==> src/rtl/uart_tx_arbiter_pkg.sv <==
// Shared constants for the UART transmit arbiter: FSM encodings and defaults.
package uart_tx_arbiter_pkg;

  localparam logic [2:0] ST_IDLE   = 3'd0;
  localparam logic [2:0] ST_ACCEPT = 3'd1;
  localparam logic [2:0] ST_START  = 3'd2;
  localparam logic [2:0] ST_WAIT   = 3'd3;
  localparam logic [2:0] ST_GAP    = 3'd4;

  localparam logic [3:0] CHAR_BITS_DEF = 4'd8;
  // Tx_en must stay low at least this long so the transmitter's edge detector re-arms.
  localparam int GAP_CYC_MIN = 2;

endpackage

==> src/rtl/uart_tx_arbiter_rr.sv <==
// Combinational round-robin pick: first asserted request at or after the pointer, wrapping.
module rr_arbiter #(
  parameter int NUM_REQ = 4,
  localparam int IW = $clog2(NUM_REQ)
) (
  input  logic [NUM_REQ-1:0] req_i,
  input  logic [IW-1:0]      ptr_i,
  output logic [NUM_REQ-1:0] gnt_o,
  output logic [IW-1:0]      idx_o,
  output logic               any_o
);

  logic [IW:0]   sum;
  logic [IW-1:0] jj;
  logic          found;

  always_comb begin
    gnt_o = '0;
    idx_o = '0;
    found = 1'b0;
    sum   = '0;
    jj    = '0;
    for (int k = 0; k < NUM_REQ; k++) begin
      sum = {1'b0, ptr_i} + (IW+1)'(k);
      if (sum >= (IW+1)'(NUM_REQ)) sum = sum - (IW+1)'(NUM_REQ);
      jj = sum[IW-1:0];
      if (!found && req_i[jj]) begin
        found     = 1'b1;
        gnt_o[jj] = 1'b1;
        idx_o     = jj;
      end
    end
  end

  assign any_o = |req_i;

endmodule

==> src/rtl/uart_tx_arbiter.sv <==
// Shares one UART transmitter between NUM_REQ byte sources; round-robin, packet-locked grants.
module uart_tx_arbiter
  import uart_tx_arbiter_pkg::*;
#(
  parameter int         NUM_REQ     = 4,
  parameter logic [3:0] CHAR_BITS   = CHAR_BITS_DEF,
  parameter int         GAP_CYC     = 4,
  parameter int         TIMEOUT_CYC = 2000000
) (
  input  logic                 Clock,
  input  logic                 Reset_n,
  input  logic [NUM_REQ-1:0]   Req_valid,
  input  logic [8*NUM_REQ-1:0] Req_data,
  input  logic [NUM_REQ-1:0]   Req_last,
  output logic [NUM_REQ-1:0]   Req_ready,
  output logic [NUM_REQ-1:0]   Grant,
  output logic                 Tx_en,
  output logic [7:0]           Message_out,
  output logic [3:0]           N_bits_out,
  input  logic                 Tx_done_in,
  output logic                 Busy,
  output logic                 Timeout_err
);

  localparam int IW    = $clog2(NUM_REQ);
  localparam int TW    = $clog2(TIMEOUT_CYC+1);
  localparam int GAP_N = (GAP_CYC < GAP_CYC_MIN) ? GAP_CYC_MIN : GAP_CYC;
  localparam int GW    = $clog2(GAP_N+1);

  logic [2:0]         state_q, state_d;
  logic [NUM_REQ-1:0] grant_q, grant_d;
  logic [IW-1:0]      gidx_q, gidx_d;
  logic [IW-1:0]      rr_q, rr_d;
  logic               lock_q, lock_d;
  logic [7:0]         msg_q, msg_d;
  logic               last_q, last_d;
  logic [TW-1:0]      tcnt_q, tcnt_d;
  logic [GW-1:0]      gcnt_q, gcnt_d;
  logic [1:0]         sync_q;
  logic               done_prev_q;
  logic               done_pulse;

  logic [NUM_REQ-1:0] arb_gnt;
  logic [IW-1:0]      arb_idx;
  logic               arb_any;
  logic [NUM_REQ-1:0] ready;
  logic               timeout;

  rr_arbiter #(.NUM_REQ(NUM_REQ)) u_rr (
    .req_i (Req_valid),
    .ptr_i (rr_q),
    .gnt_o (arb_gnt),
    .idx_o (arb_idx),
    .any_o (arb_any)
  );

  // Tx_done comes from the Tick domain; only a fresh rising edge marks a byte complete.
  assign done_pulse = sync_q[1] & ~done_prev_q;

  always_comb begin
    state_d = state_q;
    grant_d = grant_q;
    gidx_d  = gidx_q;
    rr_d    = rr_q;
    lock_d  = lock_q;
    msg_d   = msg_q;
    last_d  = last_q;
    tcnt_d  = tcnt_q;
    gcnt_d  = gcnt_q;
    ready   = '0;
    timeout = 1'b0;
    case (state_q)
      ST_IDLE: begin
        if (!lock_q && arb_any) begin
          grant_d = arb_gnt;
          gidx_d  = arb_idx;
          lock_d  = 1'b1;
          state_d = ST_ACCEPT;
        end
      end
      ST_ACCEPT: begin
        if (Req_valid[gidx_q]) begin
          ready   = grant_q;
          msg_d   = Req_data[{gidx_q, 3'b000} +: 8];
          last_d  = Req_last[gidx_q];
          state_d = ST_START;
        end
      end
      ST_START: begin
        tcnt_d  = '0;
        state_d = ST_WAIT;
      end
      ST_WAIT: begin
        if (done_pulse) begin
          gcnt_d  = '0;
          state_d = ST_GAP;
        end else if (tcnt_q == TW'(TIMEOUT_CYC-1)) begin
          // Abandon the rest of the packet so a stuck transmitter cannot hold the grant.
          timeout = 1'b1;
          last_d  = 1'b1;
          gcnt_d  = '0;
          state_d = ST_GAP;
        end else begin
          tcnt_d = tcnt_q + 1'b1;
        end
      end
      ST_GAP: begin
        if (gcnt_q == GW'(GAP_N-1)) begin
          if (last_q) begin
            rr_d    = (gidx_q == IW'(NUM_REQ-1)) ? '0 : gidx_q + 1'b1;
            grant_d = '0;
            lock_d  = 1'b0;
            state_d = ST_IDLE;
          end else begin
            state_d = ST_ACCEPT;
          end
        end else begin
          gcnt_d = gcnt_q + 1'b1;
        end
      end
      default: state_d = ST_IDLE;
    endcase
  end

  always_ff @(posedge Clock or negedge Reset_n) begin
    if (!Reset_n) begin
      state_q     <= ST_IDLE;
      grant_q     <= '0;
      gidx_q      <= '0;
      rr_q        <= '0;
      lock_q      <= 1'b0;
      msg_q       <= '0;
      last_q      <= 1'b0;
      tcnt_q      <= '0;
      gcnt_q      <= '0;
      sync_q      <= '0;
      done_prev_q <= 1'b0;
    end else begin
      state_q     <= state_d;
      grant_q     <= grant_d;
      gidx_q      <= gidx_d;
      rr_q        <= rr_d;
      lock_q      <= lock_d;
      msg_q       <= msg_d;
      last_q      <= last_d;
      tcnt_q      <= tcnt_d;
      gcnt_q      <= gcnt_d;
      sync_q      <= {sync_q[0], Tx_done_in};
      done_prev_q <= sync_q[1];
    end
  end

  assign Req_ready   = ready;
  assign Grant       = grant_q;
  assign Tx_en       = (state_q == ST_START);
  assign Message_out = msg_q;
  assign N_bits_out  = CHAR_BITS;
  assign Busy        = (state_q != ST_IDLE);
  assign Timeout_err = timeout;

endmodule

==> config.mk <==
export PLATFORM = asap7
export DESIGN_NAME = uart_tx_arbiter
export DESIGN_NICKNAME = d
export VERILOG_FILES = /design/src/rtl/uart_tx_arbiter_pkg.sv /design/src/rtl/uart_tx_arbiter_rr.sv /design/src/rtl/uart_tx_arbiter.sv
export SDC_FILE = /design/constraint.sdc
export NUM_CORES = 1
export LEC_CHECK = 0
export ABC_AREA = 1
export BUFFER_PORTS_ARGS = -buffer_cell BUFx2_ASAP7_75t_R
export CORE_MARGIN = 2.5
export CORE_UTILIZATION = 53
export CORNER = BC
export DETAILED_ROUTE_END_ITERATION = 8
export GPL_TIMING_DRIVEN = 0
export PLACE_DENSITY = 0.85
export SETUP_SLACK_MARGIN = 15.0
export SLEW_MARGIN = 0
export SYNTH_ARGS = -nofsm -noshare
export SYNTH_HDL_FRONTEND = slang
export SYNTH_SLANG_ARGS = --single-unit
==> constraint.sdc <==
# times in ps, capacitances in fF
create_clock -name Clock -period 215 [get_ports Clock]
set_input_delay 0 -clock Clock [delete_from_list [all_inputs] [get_ports Clock]]
set_output_delay 0 -clock Clock [all_outputs]
set_load 2 [all_outputs]
== Yosys cells after proc, flatten, opt, wreduce, memory -nomap -nowiden ==
Index checks and enable logic that the tools add are counted.

* Register bits after elaboration: 48
* Output and inout port bits: 23
* Word-level logic and storage cells: 150

* Add/sub/neg operators: 10
* Magnitude comparators: 13
* Equality and inequality tests: 16
* Shift operators: 1
* Mux-type cells: 67
* Bitwise operators: 5
* Reductions and logical operators: 27

{| class="wikitable"
|+ Operators with widths
! cell !! number
|-
| $mux W21 || 2
|-
| $pmux W21 S2 || 1
|-
| $mux W4 || 9
|-
| $shiftx A32 B6 Y8 || 1
|-
| $mux W3 || 8
|-
| $mux W1 || 23
|-
| $add A21 B1 Y21 const B || 1
|-
| $eq A21 B21 Y1 const B || 1
|-
| $mux W2 || 9
|-
| $ne A2 B2 Y1 const B || 8
|-
| $lt A2 B3 Y1 const B || 5
|-
| $pmux W3 S5 || 1
|-
| $bmux W1 S2 || 6
|-
| $or A4 B4 Y4 || 3
|-
| $reduce_and A4 Y1 || 3
|-
| $eq A3 B2 Y1 const B || 3
|-
| $ge A3 B3 Y1 const B || 3
|-
| $reduce_and A3 Y1 || 3
|-
| $demux W1 S2 || 4
|-
| $ge A2 B1 Y1 const B || 4
|-
| $logic_and A1 B1 Y1 || 8
|-
| $pmux W4 S2 || 1
|-
| $reduce_bool A2 Y1 || 4
|-
| $sub A2 B1 Y2 const B || 4
|-
| 18 further kinds || 24
|}

== Depth between registers and ports, before layout ==
Gate-level depths: netlist of the first run.

* Word-level depth: 16
* Mapped depth: 11
* Mapped depth without buffers: 10

== Cells and area by module ==
Synthesis of the first run repeated with hierarchy kept, for this count alone.

* Cell total of the unflattened synthesis: 529
* Area total of the unflattened synthesis: 64.327 um^2

{| class="wikitable"
|+ By module, submodules not included
! module !! times used !! cells an instance !! area an instance (um^2)
|-
| uart_tx_arbiter || 1 || 461 || 56.250
|-
| rr_arbiter || 1 || 68 || 8.077
|}

== Worst setup path before layout of the first run ==
No wires, ideal clock.

* Path type: flip-flop to flip-flop
* Start: reg tcnt_q[0]
* End: reg tcnt_q[10]
* Data arrival time: 217.0 ps
* Data required time: 200.1 ps
* Setup slack: -16.8 ps
* Stages on the path, launching flop included: 10
* Buffers on the path: 1
* Period minus slack after synthesis: 231.8 ps
* Cells stage by stage: DFFASRHQNx1 -> NOR2x2 -> NAND2x2 -> NOR2x2 -> NAND3x1 -> OAI21x1 -> NAND2x2 -> BUFx4f -> AOI21x1 -> NOR2x1

* Cells in the longest elaborated chain, start to end: 4
* Elaborated cells between the ends (all ways): 7

{| class="wikitable"
|+ Ends and longest elaborated chain
! what !! RTL line !! text
|-
| from (decl) || uart_tx_arbiter.sv:37 || <nowiki>logic [TW-1:0] tcnt_q, tcnt_d;</nowiki>
|-
| from (signal assigned) || uart_tx_arbiter.sv:146 || <nowiki>tcnt_q <= tcnt_d;</nowiki>
|-
| $add A21 B1 Y21 || uart_tx_arbiter.sv:104 || <nowiki>tcnt_d = tcnt_q + 1'b1;</nowiki>
|-
| $mux W21 || uart_tx_arbiter.sv:97 || <nowiki>end else if (tcnt_q == TW'(TIMEOUT_CYC-1)) begin</nowiki>
|-
| $mux W21 || uart_tx_arbiter.sv:94 || <nowiki>if (done_pulse) begin</nowiki>
|-
| $pmux W21 S2 || uart_tx_arbiter.sv:72 || <nowiki>case (state_q)</nowiki>
|}

Parallel ways exist; a longest one is shown, timed or not. The select of a mux whose other input is x is not followed.
A chain may end at the register's enable or synchronous reset.

== Worst setup path in the final report of the first run ==
* Start: reg gidx_q[0]
* End: out Req_ready[2]

* Cells in the longest elaborated chain, start to end: 4

{| class="wikitable"
|+ Ends and longest elaborated chain
! what !! RTL line !! text
|-
| from (decl) || uart_tx_arbiter.sv:32 || <nowiki>logic [IW-1:0] gidx_q, gidx_d;</nowiki>
|-
| from (signal assigned) || uart_tx_arbiter.sv:141 || <nowiki>gidx_q <= gidx_d;</nowiki>
|-
| $bmux W1 S2 || uart_tx_arbiter.sv:82 || <nowiki>if (Req_valid[gidx_q]) begin</nowiki>
|-
| $mux W1 (not written as such) || uart_tx_arbiter.sv:82 ||
|-
| $mux W4 || uart_tx_arbiter.sv:82 ||
|-
| $mux W4 || uart_tx_arbiter.sv:72 ||
|-
| to (decl) || uart_tx_arbiter.sv:15 || <nowiki>output logic [NUM_REQ-1:0] Req_ready,</nowiki>
|}

Every way passes these cells. The select of a mux whose other input is x is not followed.

==> run summary, run 1 <==
=================================================================================
Result of the run                                                    finished, final reports clean
Number of top-level pins                                                       66
Number of endpoints with negative hold slack in the final report                0
Routability cong.                                                           0.575
Standard cell area after detailed placement                              67.5 um2
Finished layout cell area                                                78.7 um2
Cell-by-cell trace of the critical path                              INVx2 -> NAND2x1 -> AO21x1 -> AO21x2 -> BUFx6f -> NOR2x2 -> BUFx3
First-iteration detailed-routing DRC count                                    130
Cell variety after synth                                                       34
Placement Setup Slack                                                    -43.1 ps
Detailed-placement wirelength estimate                                    1020 um
Max-slew violations                                                             0
Clock tree skew after final layout                                        6.37 ps
Endpoint arrival time on the critical path                                 209 ps
Net count, final                                                              742
Final Total Pwr                                                            451 uW
CP Max Fanout                                                                   5
Net Sw Power                                                               173 uW
Int Power                                                                  278 uW
Switching share of power                                                    38.3%
Critical Path Sink Type                                                output pin
Vias/cell                                                                    6.70
Initial Util                                                                54.5%
Setup repair after global routing missed its margin                          true
Type of origin of the critical path                                      register
TritonRoute pass-1 iters                                                        6
Final setup violation count                                                     0
# clock sinks                                                                  48
Global-route wire length before repair                                    2400 um
Number of synthesized register bits                                            48
Warnings, synthesis                                                             1
Via total after detailed routing                                             5201
ANT cells                                                                       0
Cell row count                                                                 38
ANT nets after route                                                            0
Portion of total power attributed to combinational logic                    20.2%
WP data required                                                           215 ps
Synth Instances                                                               478
PortBufs                                                                       61
Register clock-pin slew on the reported worst setup and hold paths          38 ps
Global-route usage over all layers                                          7.51%
Average cell area after synthesis                                       0.122 um2
FMAX                                                                     4780 MHz
Post-Syn Area                                                            58.3 um2
Final global-route overflow total                                               0
Static Leakage                                                          0.0520 uW
Slowest cell on crit path                                             DFFASRHQNx1
Power per Cell Area                                                   5720 nW/um2
Sequential fraction of design power                                         42.7%
Clock latency at the later pin of the worst-skew pair                       46 ps
MaxCap Viol Count                                                               0
Residual DRC count                                                              0
Die span in y                                                             15.5 um
Worst Setup Path Type                                                register to output pin
Setup tns final                                                              0 ps
Total wire length after detailed routing                                  1600 um
CTS tree                                                                     done
Placeable core region                                                     107 um2
Max rail drop VDD                                                         3.19 mV
Total Die Area                                                            240 um2
Yosys top cell by area                                                DFFASRHQNx1
Num CTS Buffers                                                                 5
Final critical-path share of the clock period                               97.3%
Final critical delay including setup and external delays                   209 ps
Cell at the root of the clock tree                                          BUFx2
Maximum number of pins on one net before global-route repair                   41
Die outline width                                                         15.5 um
Post-route setup slack                                                    5.84 ps
Actual transition at the worst max-transition pin                          144 ps
CTS H-tree depth                                                                2
Yosys top cell area share                                                   31.2%
Share of the yosys chip area belonging to registers                         31.2%
Register-to-register setup slack                                             8 ps
Largest cells by area after synthesis                                DFFASRHQNx1 (31%), NOR2x1 (8.9%), OAI21x1 (8.4%)
Slowest cell delay on critical path                                         64 ps
Number of global-route vias before repair                                    4724
Hold crit path type                                                  input port to register
Per-cell routed wire length                                               2.06 um
Layout overhead on the synthesized area                                     35.0%
Worst slew margin relative to its limit                                     55.0%
Buffers from clock root to sink, at most                                        2
Clock network fraction of total power                                       37.1%
Share of post-route cells with drive strength above 1                       43.3%
=================================================================================
area by class of cell:
cell class,count,area [um2]
repair buffers,163,13.7
well taps,76,2.22
repair inverters,1,0.0875
fillers,412,28.2
multi-input cells,338,35.9
clock inverters,3,0.262
inverters,68,3.40
plain buffers,22,2.32
clock buffers,5,0.365
flip-flops and latches,48,18.2
tie cells,52,2.27
worst max-delay path: cells and delay by family, from the launching register on:
family / cells / cell delay (ps)
buf+inv: 3 / 44
flops: 1 / 64
compound gates: 2 / 39
simple gates: 2 / 15
power by group through the flow:
stage / clock [uW] / sequential [uW] / combinational (uW)
floorplan: 0 / 199 / 40.8
global placement: 0 / 199 / 68.1
detailed placement: 0 / 199 / 69.0
CTS: 167 / 192 / 86.4
global route: 175 / 193 / 95.5
finish: 167 / 192 / 91.3
Yosys cell counts:
library cell / instances
AO22x1: 4
TIEHIx1: 1
BUFx3: 1
AO21x1: 33
BUFx4f: 1
AND2x2: 21
AND4x1: 8
DFFASRHQNx1: 48
BUFx6f: 1
AND3x1: 17
NOR3x1: 12
NOR2x2: 3
XOR2x2: 8
OAI22x1: 2
NAND3x1: 8
TIELOx1: 1
BUFx12f: 1
XNOR2x2: 1
INVx1: 63
OAI21x1: 42
AOI21x1: 17
INVx3: 2
OR3x1: 1
NAND2x1: 52
BUFx2: 18
OR2x2: 4
OR4x1: 3
INVx6: 1
INVx2: 2
OA21x2: 37
AOI22x1: 1
AND3x4: 1
NOR2x1: 59
NAND2x2: 4
placed cells by master (no fill, tap or decap), drive strengths merged:
cell type,instances
NOR3,12
OAI21,42
NOR2,62
OAI22,2
OR2,4
TIEHI,49
OA21,37
AND3,18
INV,72
DFFASRHQN,48
OR4,3
AND2,21
AND4,8
AO21,33
AO22,4
XOR2,8
TIELO,3
AOI21,17
NAND3,8
OR3,1
XNOR2,1
BUF,190
AOI22,1
NAND2,56
repair_timing:
action	4_1_cts	5_1_grt
hold buffers	33	2
endpoints found under the hold margin	61	1
endpoints found under the setup margin	41	47
setup buffers	47	19
cloned	1	1
gates resized for setup	36	17
pin swaps	28	16
state kept, by name, summed over array words and instances, names as in the netlist, 2 cells and up:
| register | cells |
|---|---|
| tcnt_q | 21 |
| sync_q | 2 |
| Message_out | 8 |
| gidx_q | 2 |
| Grant | 4 |
| rr_q | 2 |
| state_q | 3 |
| gcnt_q | 3 |
routing by layer:
metal	routed length, um	global-route usage (%)	vias to the layer above
M1	-	-	1934
M2	472	14.6	2752
M3	825	16.0	466
M4	271	4.40	49
M5	30	1.36	0
M6	0	0	0
M7	0	0	-
kinds of logic after synthesis:
kind of cell	synth area share, %
other	0.150
xor gates and xnor gates	2.47
buffers and inverters	8.68
and+or+nand+nor	32.6
DFF	31.2
AOI/OAI and AO/OA	24.9
final timing paths:
path                            depth (start not counted)              startpoint                    endpoint
worst max-delay path                                    7   gidx_q[0]$_DFFE_PN0P_                Req_ready[2]
worst min-delay path                                    5            Req_data[14]  Message_out[6]$_DFFE_PN0P_
worst max register to register                          9  tcnt_q[20]$_DFFE_PN0P_      tcnt_q[18]$_DFFE_PN0P_
worst min register to register                          1     sync_q[0]$_DFF_PN0_         sync_q[1]$_DFF_PN0_
max in group asynchronous                               6                 Reset_n        Grant[0]$_DFFE_PN0P_
min in group asynchronous                               6                 Reset_n        Grant[1]$_DFFE_PN0P_
per-stage QoR:
step	instances	hold slack (ps)	util [%]
finish	776	2.01	73.6
global placement	665	1.24	63.2
detailed placement	665	1.36	63.2
global route	776	0.150	73.6
CTS	754	0.149	71.3
floorplan	528	-16.9	-
Power figures use the tool's default switching activity.
==> run 2, diff against run 1 <==
==> constraint.sdc (replaced) <==
# times in ps, capacitances in fF
create_clock -name Clock -period 215 [get_ports Clock]
set_input_delay 32.25 -clock Clock [delete_from_list [all_inputs] [get_ports Clock]]
set_output_delay 32.25 -clock Clock [all_outputs]
set_load 2 [all_outputs]
==> run summary, run 2 (synthesis gave the netlist of run 1 again) <==
==================================================================================
Die span in y                                                              15.5 um   unchanged
TritonRoute pass-1 iters                                                         4   -2
# clock sinks                                                                   48   unchanged
Share of post-route cells with drive strength above 1                        42.9%   -0.39 points
Critical Path Sink Type                                                 output pin
Max-slew violations                                                              0   unchanged
Register name with the most flops                                           tcnt_q
Detailed-placement wirelength estimate                                     1020 um   unchanged
Placement Setup Slack                                                     -43.1 ps   unchanged
Type of origin of the critical path                                       register
Hold crit path type                                                   input port to register
Finished layout cell area                                                 78.4 um2   -0.41%
Buffers from clock root to sink, at most                                         2   unchanged
Result of the run                                                     finished, violations left
Total Die Area                                                             240 um2   unchanged
CP Buf/Inv Count                                                                 3   unchanged
Setup repair after global routing missed its margin                           true
Kind of cell with the highest combined delay on the critical path       flip-flops
Layout overhead on the synthesized area                                      34.5%
Worst slew margin relative to its limit                                      50.6%   -4.4 points
Die outline width                                                          15.5 um   unchanged
Cell-by-cell trace of the critical path                               INVx2 -> NAND2x1 -> AO21x1 -> AO21x2 -> BUFx6f -> NOR2x1 -> BUFx3
CP Max Fanout                                                                    5   unchanged
ANT cells                                                                        0   unchanged
Placeable core region                                                      107 um2   unchanged
Residual DRC count                                                               0   unchanged
CTS tree                                                                      done
CTS H-tree depth                                                                 2   unchanged
Flip-flop count of the largest register, all copies and words added             21   unchanged
Final setup violation count                                                     30   +30
Max rail drop VDD                                                          4.37 mV   +37%
Actual transition at the worst max-transition pin                           158 ps   +14.0 ps
Global-route usage over all layers                                           7.39%   -0.12 points
Failing checks                                                        setup timing
MaxCap Viol Count                                                                0   unchanged
Routability cong.                                                            0.575   unchanged
Slowest cell on crit path                                              DFFASRHQNx1
Standard cell area after detailed placement                               67.5 um2   unchanged
Post-route setup slack                                                    -27.8 ps   -33.7 ps
Total wire length after detailed routing                                   1590 um   -0.44%
Register clock-pin slew on the reported worst setup and hold paths           36 ps   -2 ps
Maximum number of pins on one net before global-route repair                    49   +20%
Final critical delay including setup and external delays                    243 ps   +33.7 ps
Static Leakage                                                           0.0545 uW   +4.8%
Cell row count                                                                  38   unchanged
ANT nets after route                                                             0   unchanged
Num CTS Buffers                                                                  5   unchanged
Endpoint arrival time on the critical path                                  211 ps   about the same
Power per Cell Area                                                    5570 nW/um2   -2.6%
WP data required                                                            183 ps   -32 ps
Clock tree skew after final layout                                         6.43 ps   +0.0573 ps
FMAX                                                                      4120 MHz   -14%
Number of top-level pins                                                        66   unchanged
Final critical-path share of the clock period                                 113%   +16 points
Number of global-route vias before repair                                     4578   -3.1%
Per-cell routed wire length                                                2.12 um   +2.7%
Vias/cell                                                                     6.68   -0.40%
Net count, final                                                               718   -3.2%
First-iteration detailed-routing DRC count                                      85   -35%
Worst Setup Path Type                                                 register to output pin
Slowest cell delay on critical path                                          64 ps   about the same
Global-route wire length before repair                                     2350 um   -2.3%
Via total after detailed routing                                              5020   -3.5%
Clock latency at the later pin of the worst-skew pair                        46 ps   about the same
PortBufs                                                                        61   unchanged
Commonest non-fill, non-tap cells in the layout                       BUFx3 (71), BUFx2 (71), INVx1 (52), TIEHIx1 (49)
Initial Util                                                                 54.5%   unchanged
Final global-route overflow total                                                0   unchanged
Number of endpoints with negative hold slack in the final report                 0   unchanged
Cell at the root of the clock tree                                           BUFx2
==================================================================================
run 2: changes by cell type in the layout (fill, tap and decap cells not counted), moves of 3 or more:
cell | before | now
BUFx3 | 60 | 71
BUFx4f | 0 | 3
NAND2x1 | 52 | 43
NAND2x2 | 4 | 13
BUFx2 | 110 | 71
run 2: layout make-up:
cell class | count | area (um2)
multi-input cells | 338 | 36.6
fillers | 431 | 28.5
clock inverters | 3 | 0.262
inverters | 68 | 3.47
well taps | 76 | 2.22
repair buffers | 140 | 12.6
clock buffers | 5 | 0.365
tie cells | 52 | 2.27
flip-flops and latches | 48 | 18.2
plain buffers | 22 | 2.45
run 2: what timing repair did:
item | in CTS | in global routing
setup buffers | 61 | 15
setup endpoints to repair | 42 | 44
hold buffers | 2 | 0
pin swaps | 41 | 23
hold endpoints to repair | 1 | 0
resized for setup | 60 | 24
cloned | 1 | 0
run 2: final timing paths:
check                                            start                     end  slack, ps  cells after the start
worst max-delay path             gidx_q[0]$_DFFE_PN0P_            Req_ready[1]        -28                      7
worst min-delay path                        Tx_done_in     sync_q[0]$_DFF_PN0_          6                      3
worst max register to register  state_q[1]$_DFFE_PN0P_  tcnt_q[15]$_DFFE_PN0P_        -18                     12
worst min register to register     sync_q[0]$_DFF_PN0_     sync_q[1]$_DFF_PN0_         33                      1
max in group asynchronous                      Reset_n  state_q[1]$_DFFE_PN0P_        169                      1
min in group asynchronous                      Reset_n  tcnt_q[13]$_DFFE_PN0P_         10                      1
run 2: per-stage QoR:
step	utilization (%)	TNS [ps]	hold WS (ps)	cells	power [uW]
floorplan	-	-205	15.3	528	240
global placement	63.2	-676	31.2	665	267
detailed placement	63.2	-721	32.6	665	268
CTS	71.2	-94.8	5.69	737	433
global route	73.3	-644	3.28	752	449
finish	73.3	-443	6.22	752	437
run 2: worst register-to-register path: cells and delay by family, from the launching register on:
kind,cells,stage delay [ps]
buffers and inverters,7,90
AO/OA/AOI/OAI,3,36
AND/OR/NAND/NOR,2,45
flip-flops,1,49
run 2: layer usage:
layer	share of wire, %	GRT usage, %	up-vias	wire length [um]
M7	0.19	0	-	3
M6	0.19	0	2	3
M5	2.2	1.67	10	35
M4	17	5.03	52	267
M3	50	15.0	397	795
M2	31	14.3	2673	486
M1	-	-	1886	-
run 2: power by group:
part | internal [uW] | leakage, uW | switching [uW]
logic | 33.6 | 0.0491 | 43.7
registers | 192 | 0.00491 | 0.399
clock network | 42.6 | 0.000413 | 125
